--- config.mk ---
export PLATFORM = asap7
export DESIGN_NAME = serial_add_sub_flat
export DESIGN_NICKNAME = d
export VERILOG_FILES = /design/src/rtl/serial_add_sub_if.sv /design/src/rtl/serial_add_sub.sv /design/src/flat_wrapper.sv
export SDC_FILE = /design/constraint.sdc
export NUM_CORES = 1
export LEC_CHECK = 0
export BUFFER_PORTS_ARGS = -buffer_cell BUFx2_ASAP7_75t_R
export CAP_MARGIN = 25
export CORE_ASPECT_RATIO = 1.75
export CORE_MARGIN = 2.5
export CORE_UTILIZATION = 30
export CORNER = TC
export CTS_CLUSTER_DIAMETER = 30
export CTS_CLUSTER_SIZE = 40
export DETAILED_ROUTE_END_ITERATION = 10
export PLACE_DENSITY = 0.56
export REMOVE_ABC_BUFFERS = 1
export SLEW_MARGIN = 5
export SYNTH_ARGS = -nofsm -noshare
export SYNTH_HDL_FRONTEND = slang
export SYNTH_SLANG_ARGS = --single-unit
--- constraint.sdc ---
# times in ps, capacitances in fF
create_clock -name clk -period 280 [get_ports clk]
set_clock_uncertainty 5 [all_clocks]
set_input_delay 84 -clock clk [delete_from_list [all_inputs] [get_ports clk]]
set_output_delay 84 -clock clk [all_outputs]
set_load 0.5 [all_outputs]
--- src/rtl/serial_add_sub_if.sv ---
// Handshake bundle for serial_add_sub.
//   in_valid/in_ready : operand handshake carrying a, b, op
//   out_valid/out_ready: result handshake carrying result, co
// slave  : the adder side (consumes operands, produces result)
// master : the requester side
interface serial_add_sub_if #(
  parameter int unsigned WIDTH = 8
);
  logic             in_valid;
  logic             in_ready;
  logic [WIDTH-1:0] a;
  logic [WIDTH-1:0] b;
  logic             op;
  logic             out_valid;
  logic             out_ready;
  logic [WIDTH-1:0] result;
  logic             co;

  modport slave (
    input  in_valid, a, b, op, out_ready,
    output in_ready, out_valid, result, co
  );

  modport master (
    output in_valid, a, b, op, out_ready,
    input  in_ready, out_valid, result, co
  );
endinterface

--- src/rtl/serial_add_sub.sv ---
// Bit-serial adder/subtractor, one bit per clock, LSB first.
//   clk  : rising-edge clock
//   rst  : synchronous active-high reset
//   bus  : serial_add_sub_if.slave
//          in_valid/in_ready + a, b, op (0: a+b, 1: a-b)
//          out_valid/out_ready + result, co (carry for add, borrow for sub)
module serial_add_sub #(
  parameter int unsigned WIDTH = 8
) (
  input  logic           clk,
  input  logic           rst,
  serial_add_sub_if.slave bus
);

  localparam int unsigned CNT_W = (WIDTH > 1) ? $clog2(WIDTH) : 1;

  typedef enum logic [1:0] {
    IDLE = 2'd0,
    RUN  = 2'd1,
    DONE = 2'd2
  } state_e;

  state_e             state_q, state_d;
  logic [WIDTH-1:0]   sa_q, sa_d;
  logic [WIDTH-1:0]   sb_q, sb_d;
  logic [WIDTH-1:0]   result_q, result_d;
  logic [CNT_W-1:0]   cnt_q, cnt_d;
  logic               c_q, c_d;
  logic               co_q, co_d;
  logic               op_q, op_d;

  // Full-adder cell; subtract inverts b and starts with carry=1 (a + ~b + 1)
  logic bb, sum_bit, carry_nxt;
  assign bb        = sb_q[0] ^ op_q;
  assign sum_bit   = sa_q[0] ^ bb ^ c_q;
  assign carry_nxt = (sa_q[0] & bb) | (sa_q[0] & c_q) | (bb & c_q);

  // Next-state and datapath
  always_comb begin
    state_d  = state_q;
    sa_d     = sa_q;
    sb_d     = sb_q;
    result_d = result_q;
    cnt_d    = cnt_q;
    c_d      = c_q;
    co_d     = co_q;
    op_d     = op_q;
    unique case (state_q)
      IDLE: begin
        if (bus.in_valid) begin
          sa_d    = bus.a;
          sb_d    = bus.b;
          op_d    = bus.op;
          c_d     = bus.op;
          cnt_d   = '0;
          state_d = RUN;
        end
      end
      RUN: begin
        result_d = {sum_bit, result_q[WIDTH-1:1]};
        sa_d     = sa_q >> 1;
        sb_d     = sb_q >> 1;
        c_d      = carry_nxt;
        cnt_d    = CNT_W'(cnt_q + 1'b1);
        if (cnt_q == CNT_W'(WIDTH - 1)) begin
          // Borrow is the inverse of the final carry when subtracting
          co_d    = op_q ? ~carry_nxt : carry_nxt;
          state_d = DONE;
        end
      end
      DONE: begin
        if (bus.out_ready) begin
          state_d = IDLE;
        end
      end
      default: state_d = IDLE;
    endcase
  end

  // State and datapath registers
  always_ff @(posedge clk) begin
    if (rst) begin
      state_q  <= IDLE;
      sa_q     <= '0;
      sb_q     <= '0;
      result_q <= '0;
      cnt_q    <= '0;
      c_q      <= 1'b0;
      co_q     <= 1'b0;
      op_q     <= 1'b0;
    end else begin
      state_q  <= state_d;
      sa_q     <= sa_d;
      sb_q     <= sb_d;
      result_q <= result_d;
      cnt_q    <= cnt_d;
      c_q      <= c_d;
      co_q     <= co_d;
      op_q     <= op_d;
    end
  end

  // in_ready is held low during reset so nothing is accepted while rst is high
  assign bus.in_ready  = (state_q == IDLE) && !rst;
  assign bus.out_valid = (state_q == DONE);
  assign bus.result    = result_q;
  assign bus.co        = co_q;

endmodule

--- src/flat_wrapper.sv ---
// flat-port wrapper written by rule: the top's interface ports become plain ports
module serial_add_sub_flat 
#(
  parameter int unsigned WIDTH = 8
)
  (clk, rst, bus_in_valid, bus_a, bus_b, bus_op, bus_out_ready, bus_in_ready, bus_out_valid, bus_result, bus_co);
  serial_add_sub_if #(.WIDTH(WIDTH)) bus_i ();
  input  logic clk;
  input  logic rst;
  input wire logic [$bits(bus_i.in_valid)-1:0] bus_in_valid;
  input wire logic [$bits(bus_i.a)-1:0] bus_a;
  input wire logic [$bits(bus_i.b)-1:0] bus_b;
  input wire logic [$bits(bus_i.op)-1:0] bus_op;
  input wire logic [$bits(bus_i.out_ready)-1:0] bus_out_ready;
  output wire logic [$bits(bus_i.in_ready)-1:0] bus_in_ready;
  output wire logic [$bits(bus_i.out_valid)-1:0] bus_out_valid;
  output wire logic [$bits(bus_i.result)-1:0] bus_result;
  output wire logic [$bits(bus_i.co)-1:0] bus_co;
  assign bus_i.in_valid = bus_in_valid;
  assign bus_i.a = bus_a;
  assign bus_i.b = bus_b;
  assign bus_i.op = bus_op;
  assign bus_i.out_ready = bus_out_ready;
  assign bus_in_ready = bus_i.in_ready;
  assign bus_out_valid = bus_i.out_valid;
  assign bus_result = bus_i.result;
  assign bus_co = bus_i.co;
  serial_add_sub #(.WIDTH(WIDTH)) u_core (.clk(clk), .rst(rst), .bus(bus_i));
endmodule
; ---- After elaboration in Yosys (flattened, before gate mapping)
; Index checks and enable logic that the tools add are counted.
[totals]
regBits = 32
latch_bits = 0
ram_bits = 0
rom_bits = 0
memories = 0
[classes]
n_addsub = 1
mul = 0
div = 0
magnitude_cmp = 0
n_eq_ne = 6
shift = 0
mux = 13
n_bitwise = 9
n_reduce_logical = 8
[op_table]
columns = cell, count
row1 = $pmux 8 s2, 2
row2 = $mux 8, 2
row3 = $mux 2, 3
row4 = $pmux 2 s3, 1
row5 = $pmux 3 s2, 1
row6 = $reduce_and 2->1, 3
row7 = $ne 2x2->1 const B, 2
row8 = $add 3x1->3 const B, 1
row9 = $and 1x1->1, 3
row10 = $eq 3x3->1 const B, 1
row11 = $mux 3, 1
row12 = $reduce_and 3->1, 1
row13 = $xor 1x1->1, 3
row14 = $eq 2x1->1 const B, 1
row15 = $eq 2x2->1 const B, 1
row16 = $logic_not 2->1, 1
row17 = $mux 1, 2
row18 = $ne 2x1->1 const B, 1
row19 = $or 1x1->1, 2
row20 = $pmux 1 s2, 1
row21 = $reduce_bool 2->1, 1
row22 = $logic_and 1x1->1, 1
row23 = $logic_not 1->1, 1
row24 = $not 1->1, 1

; ---- Longest topological paths before layout
; Gate-level depths: netlist of run 1.
[logic_depth]
word_depth = 6
mapped_depth = 7
mapped_depth_nobuf = 4

; ---- Least setup slack after synthesis of run 1
; OpenSTA, ideal clock, no wires.
[synth_path]
kind = input-to-output
startpoint = input rst
endpoint = output bus_in_ready
arrival_ps = 198.3
required_ps = 191.0
slack_ps = -7.3
path_stages = 4
path_cell_list = BUFx2 > INVx1 > BUFx2 > AND3x1
[synth_via]
elab_chain_cells = 2
[synth_lines]
columns = item, line_no
row1 = start: declaration, flat_wrapper.sv:9  ; input logic rst;
row2 = $logic_not 1->1, serial_add_sub.sv:104  ; assign bus.in_ready = (state_q == IDLE) && !rst;
row3 = $logic_and 1x1->1, serial_add_sub.sv:104
row4 = end: declaration, flat_wrapper.sv:15  ; output wire logic [$bits(bus_i.in_ready)-1:0] bus_in_ready;
; No other way between the ends.

; ---- Worst setup path in the final report of run 1
[layout_path]
startpoint = register u_core.state_q[0]
endpoint = output bus_in_ready
[layout_via]
elab_chain_cells = 2
[layout_lines]
columns = item, line_no
row1 = start: declaration, serial_add_sub.sv:23  ; state_e state_q, state_d;
row2 = start signal: assignment, serial_add_sub.sv:92  ; state_q <= state_d;
row3 = $logic_not 2->1, serial_add_sub.sv:104
row4 = $logic_and 1x1->1, serial_add_sub.sv:104
; No other way between the ends.

==> results.md, run 1 <==
- Total negative slack: 0 ps
- Antenna-violating nets left: 0
- WL M3: 209 microns
- Setup CP Type: reg -> out
- Final period util: 0.977
- Post-Syn Instances: 161
- Area grow syn2layout: 25.1%
- P per Cell Area: 11,400 nW/um^2
- Clk Latency, worst-skew pair: 54 ps
- Die footprint: 192 sq um
- Final count of hold timing violations: 0
- Largest net degree at the start of global routing: 22
- Largest cells by area after synthesis: DFFHQNx1 (41%), AOI221x1 (12%), OA21x2 (8.1%), NAND2x1 (6.5%), OA211x2 (5.1%)
- Total grt overflow: 0
- Worst Setup SP: u_core.state_q[0]
- Minimum clock period: 274 ps
- Top Ports: 32
- Simple-gate share of the synthesized area: 0.151
- FF+latch count, synth: 32
- Worst Tran Pin Value: 76.6 ps
- Wl on M2: 189 microns
- Post-synthesis compound-gate area fraction: 0.324
- Largest fanout on the critical path: 7
- Xor/xnor share of the synthesized area: 0.0141
- Vias per inst: 5.33
- Max Slew Vio Count: 0
- Synth warnings: 1
- Status: completed
- Leak: 0.0226 uW
- Core area: 72.3 sq um
- Crit-path max cell delay: 57 ps
- Drt drc: 0
- Main combinational cell family by area after synthesis: compound AO/OA/AOI/OAI gates
- Routed wire length: 470 microns
- Worst setup EP type: output port
- Layout cell share with drive strength beyond 1: 0.470
- Final core utilization: 0.394
- Clock transition at path regs: 20 ps
- FF-to-FF Start: u_core.state_q[0]
- CTS sink count: 32
- Initial core utilization: 0.315
- Synth top area share: 0.409
- Vias in the first global route: 1,508
- First-pass GRT wire length: 743 microns
- Most common cell after layout, fill and taps aside: DFFHQNx1
- Finish-stage setup viols: 0
- Clock root cell: BUFx4
- Layout Nets: 223
- Yosys top cell by area: DFFHQNx1
- GRT Util Overall: 0.0305
- Drt wl/cell: 1.65 microns
- Total CTS buffers: 5
- 1st-iter DRT viols: 16
- Sequential share of the synthesized area: 0.409
- Diode count: 0
- Worst Path Arrival: 185 ps
- CTS max path bufs: 2
- M4 WL: 40 microns
- Startpoint Class: register
- Post-DP HPWL: 357 microns
- Max_slew headroom: 0.761
- Cell chain of the critical path: BUFx3 > AND3x1 > BUFx2
- H-tree depth: 2
- Worst VDD drop: 2.97 mV
- Most frequent cells in the layout: DFFHQNx1 (31), BUFx2 (30), OA21x2 (18)
- Die Span Y: 16.5 microns
- Required @ worst endpoint: 191 ps
- Hold/Removal Path Class: in -> reg
- Min-delay src: bus_out_ready
- Row cnt: 41
- I/O Buffers: 31
- DIE WIDTH: 11.6 microns
- Post-Syn Area: 22.8 sq um
- Drt first pass iters: 4
- GPL Wtd Cong: 0.493
- Max frequency: 3660 MHz
- Slowest stage cell, crit path: DFFHQNx1
- Highest routing layer actually used: M5
- Max Cap Viol: 0
- Adder-Cell Fraction of Synth Area: 0.00895
- CTS tree: done
- Synth cell types: 25
- Via count: 1,513
- Avg Synthesized Cell Area: 0.142 sq um
## worst paths after layout
path                             to  slack, ps  cells past startpoint
setup / recovery       bus_in_ready          6                      3
hold / removal    u_core.state_q[1]         47                      3
setup reg to reg     u_core.sa_q[1]         34                      7
hold reg to reg      u_core.sa_q[3]         55                      1
## power breakdown
group          total, uW  leakage, uW  switching, uW  internal [uW]
Clock                115      0.00135           46.8           68.5
Sequential           153      0.00726           5.70            147
Combinational       58.4       0.0140           28.3           30.1
## per-layer routing
metal / vias to the layer above / global-route usage
M5: 0 / 0.0169
M2: 810 / 0.0627
M7: - / 0
M3: 50 / 0.0531
M6: 0 / 0
M4: 15 / 0.0183
M1: 638 / -
## repair_timing
action,in CTS,in global routing
setup buffers,1,4
endpoints found under the setup margin,2,2
resized for setup,3,0
hold buffers,0,0
## synth_stat cells (all sizes together)
| cell type | instances |
|---|---|
| OR4 | 1 |
| OR3 | 3 |
| OA211 | 10 |
| OA21 | 18 |
| OR2 | 1 |
| AOI211 | 1 |
| AOI221 | 13 |
| NOR2 | 6 |
| BUF | 13 |
| OAI21 | 2 |
| AND2 | 6 |
| INV | 17 |
| AO22 | 2 |
| DFFHQN | 32 |
| AOI21 | 2 |
| AO32 | 1 |
| AO21 | 8 |
| NAND2 | 17 |
| XOR2 | 2 |
| FA | 1 |
| AND3 | 5 |
## area by class of cell
class	count	area (sq um)
Inverter	17	0.816
Tap cell	82	2.39
Fill cell	389	43.8
Clock buffer	8	1.04
Timing Repair Buffer	46	3.59
Multi-Input combinational cell	99	11.3
Sequential cell	32	9.35
## logic make-up (layout without fill, tap and decap cells)
| family | count (synthesis) | after routing |
|---|---|---|
| adders and majority gates | 1 | 1 |
| and+or+nand+nor | 39 | 39 |
| DFF | 32 | 32 |
| AOI/OAI and AO/OA | 57 | 57 |
| buffers and inverters | 30 | 71 |
| xor gates and xnor gates | 2 | 2 |
## worst max-delay path: cells and delay by family (launching register included)
kind,cells,cell delay (ps)
and+or+nand+nor,1,26
buffers and inverters,2,47
DFF,1,57
## per-stage QoR
| stage | hold slack [ps] | total power, uW | std cells | area, sq um | setup WS [ps] |
|---|---|---|---|---|---|
| after floorplan | 50.4 | 198 | 148 | 21.5 | -17.1 |
| final | 46.8 | 326 | 284 | 28.5 | 6.45 |
| after global placement | 55.1 | 216 | 271 | 27.0 | 33.4 |
| after CTS | 46.7 | 329 | 280 | 28.2 | -3.45 |
| after global routing | 45.6 | 338 | 284 | 28.5 | -1.74 |
| after detailed placement | 55.1 | 216 | 271 | 27.0 | 33.0 |
## registers in the layout (all words and copies together) (netlist names)
signal,cells
u_core.bus.co,1
u_core.bus.result,8
u_core.c_q,1
u_core.cnt_q,3
u_core.op_q,1
u_core.sa_q,8
u_core.sb_q,8
u_core.state_q,2
No activity file was read; power rests on OpenSTA's default activity.
==> run 2, diff against run 1 <==
Settings changed: CTS_BUF_LIST set to BUFx4_ASAP7_75t_R BUFx8_ASAP7_75t_R, PLACE_DENSITY 0.56 to 0.51.
==> run 2 against run 1 <==
Power shrank 4.4%. Final cell count decreased by 0.35%. Sequential cell count unchanged. Sequential power is essentially flat. Setup slack got worse by 2.5 ps. Global-route usage fell by 0.071 points. Cell area is 0.36% lower. Core utilization down 0.14 points. Largest power group unchanged.
==> results.md, run 2 (synthesis gave the netlist of run 1 again) <==
- Status: completed (unchanged)
- GRT Util Overall: 0.0297 (was 0.0305)
- Most frequent cells in the layout: DFFHQNx1 (31), BUFx2 (29), OA21x2 (18) (was DFFHQNx1 (31), BUFx2 (30), OA21x2 (18))
- Final Non-Filler Cells: 283 (was 284)
- Clock transition at path regs: 20 ps (about the same)
- Worst Path Arrival: 187 ps (was 185 ps)
- Antenna-violating nets left: 0 (unchanged)
- CTS max path bufs: 2 (unchanged)
- P per Cell Area: 11,000 nW/um^2 (was 11,400 nW/um^2)
- Max frequency: 3620 MHz (was 3660 MHz)
- Vias per inst: 5.45 (was 5.33)
- FF-to-FF Start: u_core.state_q[0] (unchanged)
- 1st-iter DRT viols: 15 (was 16)
- Layout cell share with drive strength beyond 1: 0.468 (was 0.470)
- Drt wl/cell: 1.67 microns (was 1.65 microns)
- Finish-stage setup viols: 0 (unchanged)
- Via count: 1,541 (was 1,513)
- Worst reg-to-reg path cell count: 7 (unchanged)
- Die Span Y: 16.5 microns (unchanged)
- CTS sink count: 32 (unchanged)
- H-tree depth: 2 (unchanged)
- Worst setup EP type: output port (unchanged)
- Worst VDD drop: 2.31 mV (was 2.97 mV)
- CTS tree: done (unchanged)
- Worst Tran Pin Value: 75.0 ps (was 76.6 ps)
- Hold/Removal Path Class: in -> reg (unchanged)
- Max Slew Vio Count: 0 (unchanged)
- Final Power: 312 uW (was 326 uW)
- Unrepaired setup endpoints after global routing: yes
- Final core utilization: 0.393 (was 0.394)
- Leak: 0.0227 uW (was 0.0226 uW)
- Layout Nets: 223 (unchanged)
- M4 WL: 48 microns (was 40 microns)
- Startpoint Class: register (unchanged)
- Final worst slack: 3.93 ps (was 6.45 ps)
- FF-to-FF setup slack: 22 ps (was 34 ps)
- Row cnt: 41 (unchanged)
- Most common cell after layout, fill and taps aside: DFFHQNx1 (unchanged)
- Inst Count DP: 269 (was 271)
- Max_slew headroom: 0.766 (was 0.761)
- GPL Wtd Cong: 0.505 (was 0.493)
- Worst hold slack: 50.6 ps (was 46.8 ps)
- Placement Setup Slack: 32.3 ps (was 33.0 ps)
- Clock root cell: BUFx4 (unchanged)
- Area grow syn2layout: 24.6% (was 25.1%)
- Required @ worst endpoint: 191 ps (about the same)
- Diode count: 0 (unchanged)
- Initial core utilization: 0.315 (unchanged)
- Post-DP HPWL: 364 microns (was 357 microns)
- Minimum clock period: 276 ps (was 274 ps)
- Top Ports: 32 (unchanged)
- Vias in the first global route: 1,469 (was 1,508)
- Total CTS buffers: 5 (unchanged)
- First-pass GRT wire length: 735 microns (was 743 microns)
- Worst Setup EP: bus_in_ready (unchanged)
- DIE WIDTH: 11.6 microns (unchanged)
- Routed wire length: 472 microns (was 470 microns)
- Final period util: 0.986 (was 0.977)
- WL M3: 205 microns (was 209 microns)
- Total grt overflow: 0 (unchanged)
- Clk Latency, worst-skew pair: 54 ps (about the same)
- Final count of hold timing violations: 0 (unchanged)
- Drt first pass iters: 2 (was 4)
- Worst r2r dst: u_core.sa_q[3] (was u_core.sa_q[1])
- I/O Buffers: 31 (unchanged)
- Drt drc: 0 (unchanged)
- Die footprint: 192 sq um (unchanged)
- Wl on M2: 193 microns (was 189 microns)
- Largest fanout on the critical path: 4 (was 7)
- Max Cap Viol: 0 (unchanged)
- Setup CP Type: reg -> out (unchanged)
- FILL cells: 378 (was 389)
- Largest net degree at the start of global routing: 26 (was 22)
- Worst Setup SP: u_core.state_q[1] (was u_core.state_q[0])
- Core area: 72.3 sq um (unchanged)
[run 2: cell types whose count changed in the layout (fill, tap and decap cells not counted), sizes merged]
cell / previous run / this run
BUF: 54 / 53
[run 2: metrics by stage]
| step | setup TNS [ps] | instance area (sq um) |
|---|---|---|
| floorplan | -283 | 21.5 |
| global placement | 0 | 26.9 |
| detailed placement | 0 | 26.9 |
| CTS | -1.72 | 28.2 |
| global route | -3.19 | 28.4 |
| finish | 0 | 28.4 |
[run 2: routing by layer]
metal	GRT usage	part of all wire
M2	0.0633	0.41
M4	0.0189	0.10
M6	0	0
M5	0.0144	0.053
M3	0.0508	0.43
M7	0	0
[run 2: what timing repair did]
item | in CTS | in global routing
pin swaps | 0 | 1
endpoints found under the setup margin | 2 | 2
setup buffers | 5 | 2
hold buffers | 0 | 0
hold endpoints to repair | 0 | 0
resized for setup | 1 | 3
[run 2: final cells by class]
cell class | instances | area (sq um) | share of cell area
clock buffer | 7 | 0.860 | 0.0303
tap | 82 | 2.39 | 0.0841
inverter | 17 | 0.816 | 0.0287
multi-input combinational | 99 | 11.3 | 0.399
timing repair buffer | 46 | 3.66 | 0.129
sequential | 32 | 9.35 | 0.329
[run 2: worst max-delay path: stages (launching register included)]
cell and delay (ps):
DFFHQNx1 67, BUFx6f 25, AND3x1 23, BUFx3 17
[run 2: power breakdown]
| group | switching [uW] | internal, uW | leakage [uW] | total, uW |
|---|---|---|---|---|
| logic | 28.4 | 29.8 | 0.0143 | 58.2 |
| clock network | 44.8 | 56.0 | 0.00107 | 101 |
| registers | 5.65 | 147 | 0.00726 | 153 |
| total | 78.9 | 233 | 0.0227 | 312 |
[run 2: worst min-delay path by stage]
| stage | depth (start not counted) | slack, ps | to | start |
|---|---|---|---|---|
| 2_1_floorplan | 1 | 50 | u_core.sa_q[3] | u_core.sa_q[3] |
| 3_3_place_gp | 1 | 53 | u_core.sa_q[3] | u_core.sa_q[3] |
| 4_1_cts | 3 | 50 | u_core.state_q[1] | bus_out_ready |
| 6_report | 3 | 51 | u_core.state_q[1] | bus_out_ready |
| 5_1_grt | 3 | 48 | u_core.state_q[1] | bus_out_ready |
| 3_5_place_dp | 1 | 53 | u_core.sa_q[3] | u_core.sa_q[3] |
==> run 3, diff against run 2 <==
Settings changed: REMOVE_ABC_BUFFERS 1 to not set.
==> run 3 against run 2 <==
First-iteration DRC count grew to 3.7 times the previous value. Die area unchanged. Setup slack got worse by 1.8 ps. Critical path depth is the same. Via count fell by 1.8%. Wire length grew 3.4%. Maximum frequency decreased by 0.64%. Cell area down 1.2%. Global-route usage increased by 0.13 points. Clock power is essentially flat. Count of clock-buffer cells in the layout stayed put. Sequential share of layout area up 0.41 points.
==> results.md, run 3 (synthesis gave the netlist of run 1 again) <==
- Clock transition at path regs: 19 ps (was 20 ps)
- Initial core utilization: 0.315 (unchanged)
- Layout cell share with drive strength beyond 1: 0.462 (was 0.468)
- Worst hold slack: 52.4 ps (was 50.6 ps)
- Placement Setup Slack: 31.2 ps (was 32.3 ps)
- Max Cap Viol: 0 (unchanged)
- GRT Util Overall: 0.0310 (was 0.0297)
- Die footprint: 192 sq um (unchanged)
- Crit-path max cell delay: 66 ps (was 67 ps)
- Worst VDD drop: 2.58 mV (was 2.31 mV)
- Post-DP HPWL: 382 microns (was 364 microns)
- Total CTS buffers: 5 (unchanged)
- Internal: 232 uW (was 233 uW)
- Slowest stage cell, crit path: DFFHQNx1 (unchanged)
- Most frequent cells in the layout: DFFHQNx1 (31), BUFx2 (30), OA21x2 (18) (was DFFHQNx1 (31), BUFx2 (29), OA21x2 (18))
- Leak: 0.0221 uW (was 0.0227 uW)
- Total grt overflow: 0 (unchanged)
- First-pass GRT wire length: 764 microns (was 735 microns)
- H-tree depth: 2 (unchanged)
- 1st-iter DRT viols: 55 (was 15)
- CTS max path bufs: 2 (unchanged)
- Drt drc: 0 (unchanged)
- Hold/Removal Path Class: in -> reg (unchanged)
- Unrepaired setup endpoints after global routing: yes (unchanged)
- Antenna-violating nets left: 0 (unchanged)
- Final core utilization: 0.388 (was 0.393)
- Max frequency: 3600 MHz (was 3620 MHz)
- Vias per inst: 5.43 (was 5.45)
- Final period util: 0.992 (was 0.986)
- Largest net degree at the start of global routing: 22 (was 26)
- Setup CP Type: reg -> out (unchanged)
- GPL Wtd Cong: 0.500 (was 0.505)
- Inst Count DP: 269 (unchanged)
- Top Ports: 32 (unchanged)
- Minimum clock period: 278 ps (was 276 ps)
- NetSw: 78.5 uW (was 78.9 uW)
- Syn nets: 183
- Routed wire length: 488 microns (was 472 microns)
- Final Non-Filler Cells: 279 (was 283)
- Clock root cell: BUFx4 (unchanged)
- Clk pwr share: 0.323 (about the same)
- Required @ worst endpoint: 191 ps (about the same)
- Worst Tran Pin Value: 64.0 ps (was 75.0 ps)
- Max_slew headroom: 0.800 (was 0.766)
- Row cnt: 41 (unchanged)
- Combinational Power Share: 0.182 (was 0.187)
- Vias in the first global route: 1,499 (was 1,469)
- Core area: 72.3 sq um (unchanged)
- CTS sink count: 32 (unchanged)
- Diode count: 0 (unchanged)
- Drt wl/cell: 1.75 microns (was 1.67 microns)
- Worst Path Arrival: 189 ps (was 187 ps)
- DIE WIDTH: 11.6 microns (unchanged)
- Drt first pass iters: 4 (was 2)
- CTS tree: done (unchanged)
- Most common cell after layout, fill and taps aside: DFFHQNx1 (unchanged)
- I/O Buffers: 31 (unchanged)
- Max Slew Vio Count: 0 (unchanged)
- Clk Latency, worst-skew pair: 54 ps (about the same)
- Final worst slack: 2.16 ps (was 3.93 ps)
- Flop pwr share: 0.495 (was 0.490)
- P per Cell Area: 11,100 nW/um^2 (was 11,000 nW/um^2)
- Layout Nets: 219 (was 223)
- Via count: 1,514 (was 1,541)
- Largest fanout on the critical path: 6 (was 4)
- Die Span Y: 16.5 microns (unchanged)
- Status: completed (unchanged)
- Cell chain of the critical path: BUFx6f > AND3x1 > BUFx3 (unchanged)
- Area grow syn2layout: 23.1% (was 24.6%)
- Worst setup EP type: output port (unchanged)
- Finish-stage setup viols: 0 (unchanged)
- Final count of hold timing violations: 0 (unchanged)
- Switch share: 0.253 (about the same)
- Startpoint Class: register (unchanged)
run 3: stage by stage:
| step | power, uW | setup TNS [ps] | instance area [sq um] |
|---|---|---|---|
| after floorplan | 204 | 0 | 22.8 |
| final | 310 | 0 | 28.1 |
| after global routing | 321 | -6.95 | 28.1 |
| after CTS | 313 | -1.49 | 27.8 |
| after global placement | 215 | 0 | 26.8 |
| after detailed placement | 216 | 0 | 26.8 |
run 3: routing by layer:
metal / share of wire / track usage / up-vias / routed length (microns)
M1: - / - / 629 / -
M2: 0.36 / 0.0562 / 790 / 177
M3: 0.48 / 0.0613 / 79 / 235
M4: 0.10 / 0.0210 / 16 / 51
M5: 0.047 / 0.0138 / 0 / 23
M6: 0 / 0 / 0 / 0
M7: 0 / 0 / - / 0
run 3: critical path, delay by kind of cell, from the launching register on:
kind | cells | cell delay (ps)
DFF | 1 | 66
buffers and inverters | 2 | 44
and+or+nand+nor | 1 | 26
run 3: layout make-up:
| type | instances | area, sq um |
|---|---|---|
| clock buffer | 7 | 0.860 |
| fill | 382 | 44.3 |
| inverter | 17 | 0.831 |
| multi-input combinational | 99 | 11.3 |
| sequential | 32 | 9.35 |
| tap | 82 | 2.39 |
| timing repair buffer | 42 | 3.30 |
run 3: final timing paths:
check | startpoint | endpoint | slack, ps | depth (start not counted)
worst max-delay path | u_core.state_q[1] | bus_in_ready | 2 | 3
worst min-delay path | bus_out_ready | u_core.state_q[1] | 52 | 3
worst max register to register | u_core.state_q[0] | u_core.sb_q[2] | 39 | 5
worst min register to register | u_core.sa_q[3] | u_core.sa_q[3] | 55 | 1
run 3: timing repair:
action	4_1_cts	5_1_grt
hold buffers	0	0
endpoints found under the setup margin	2	2
setup buffers	0	3
resized for setup	2	2
run 3: power by group through the flow:
stage / Clock [uW] / Combinational, uW / Sequential (uW)
floorplan: 0 / 47.4 / 157
global placement: 0 / 56.6 / 159
detailed placement: 0 / 57.1 / 159
CTS: 102 / 57.2 / 154
global route: 107 / 60.2 / 154
finish: 100 / 56.4 / 154
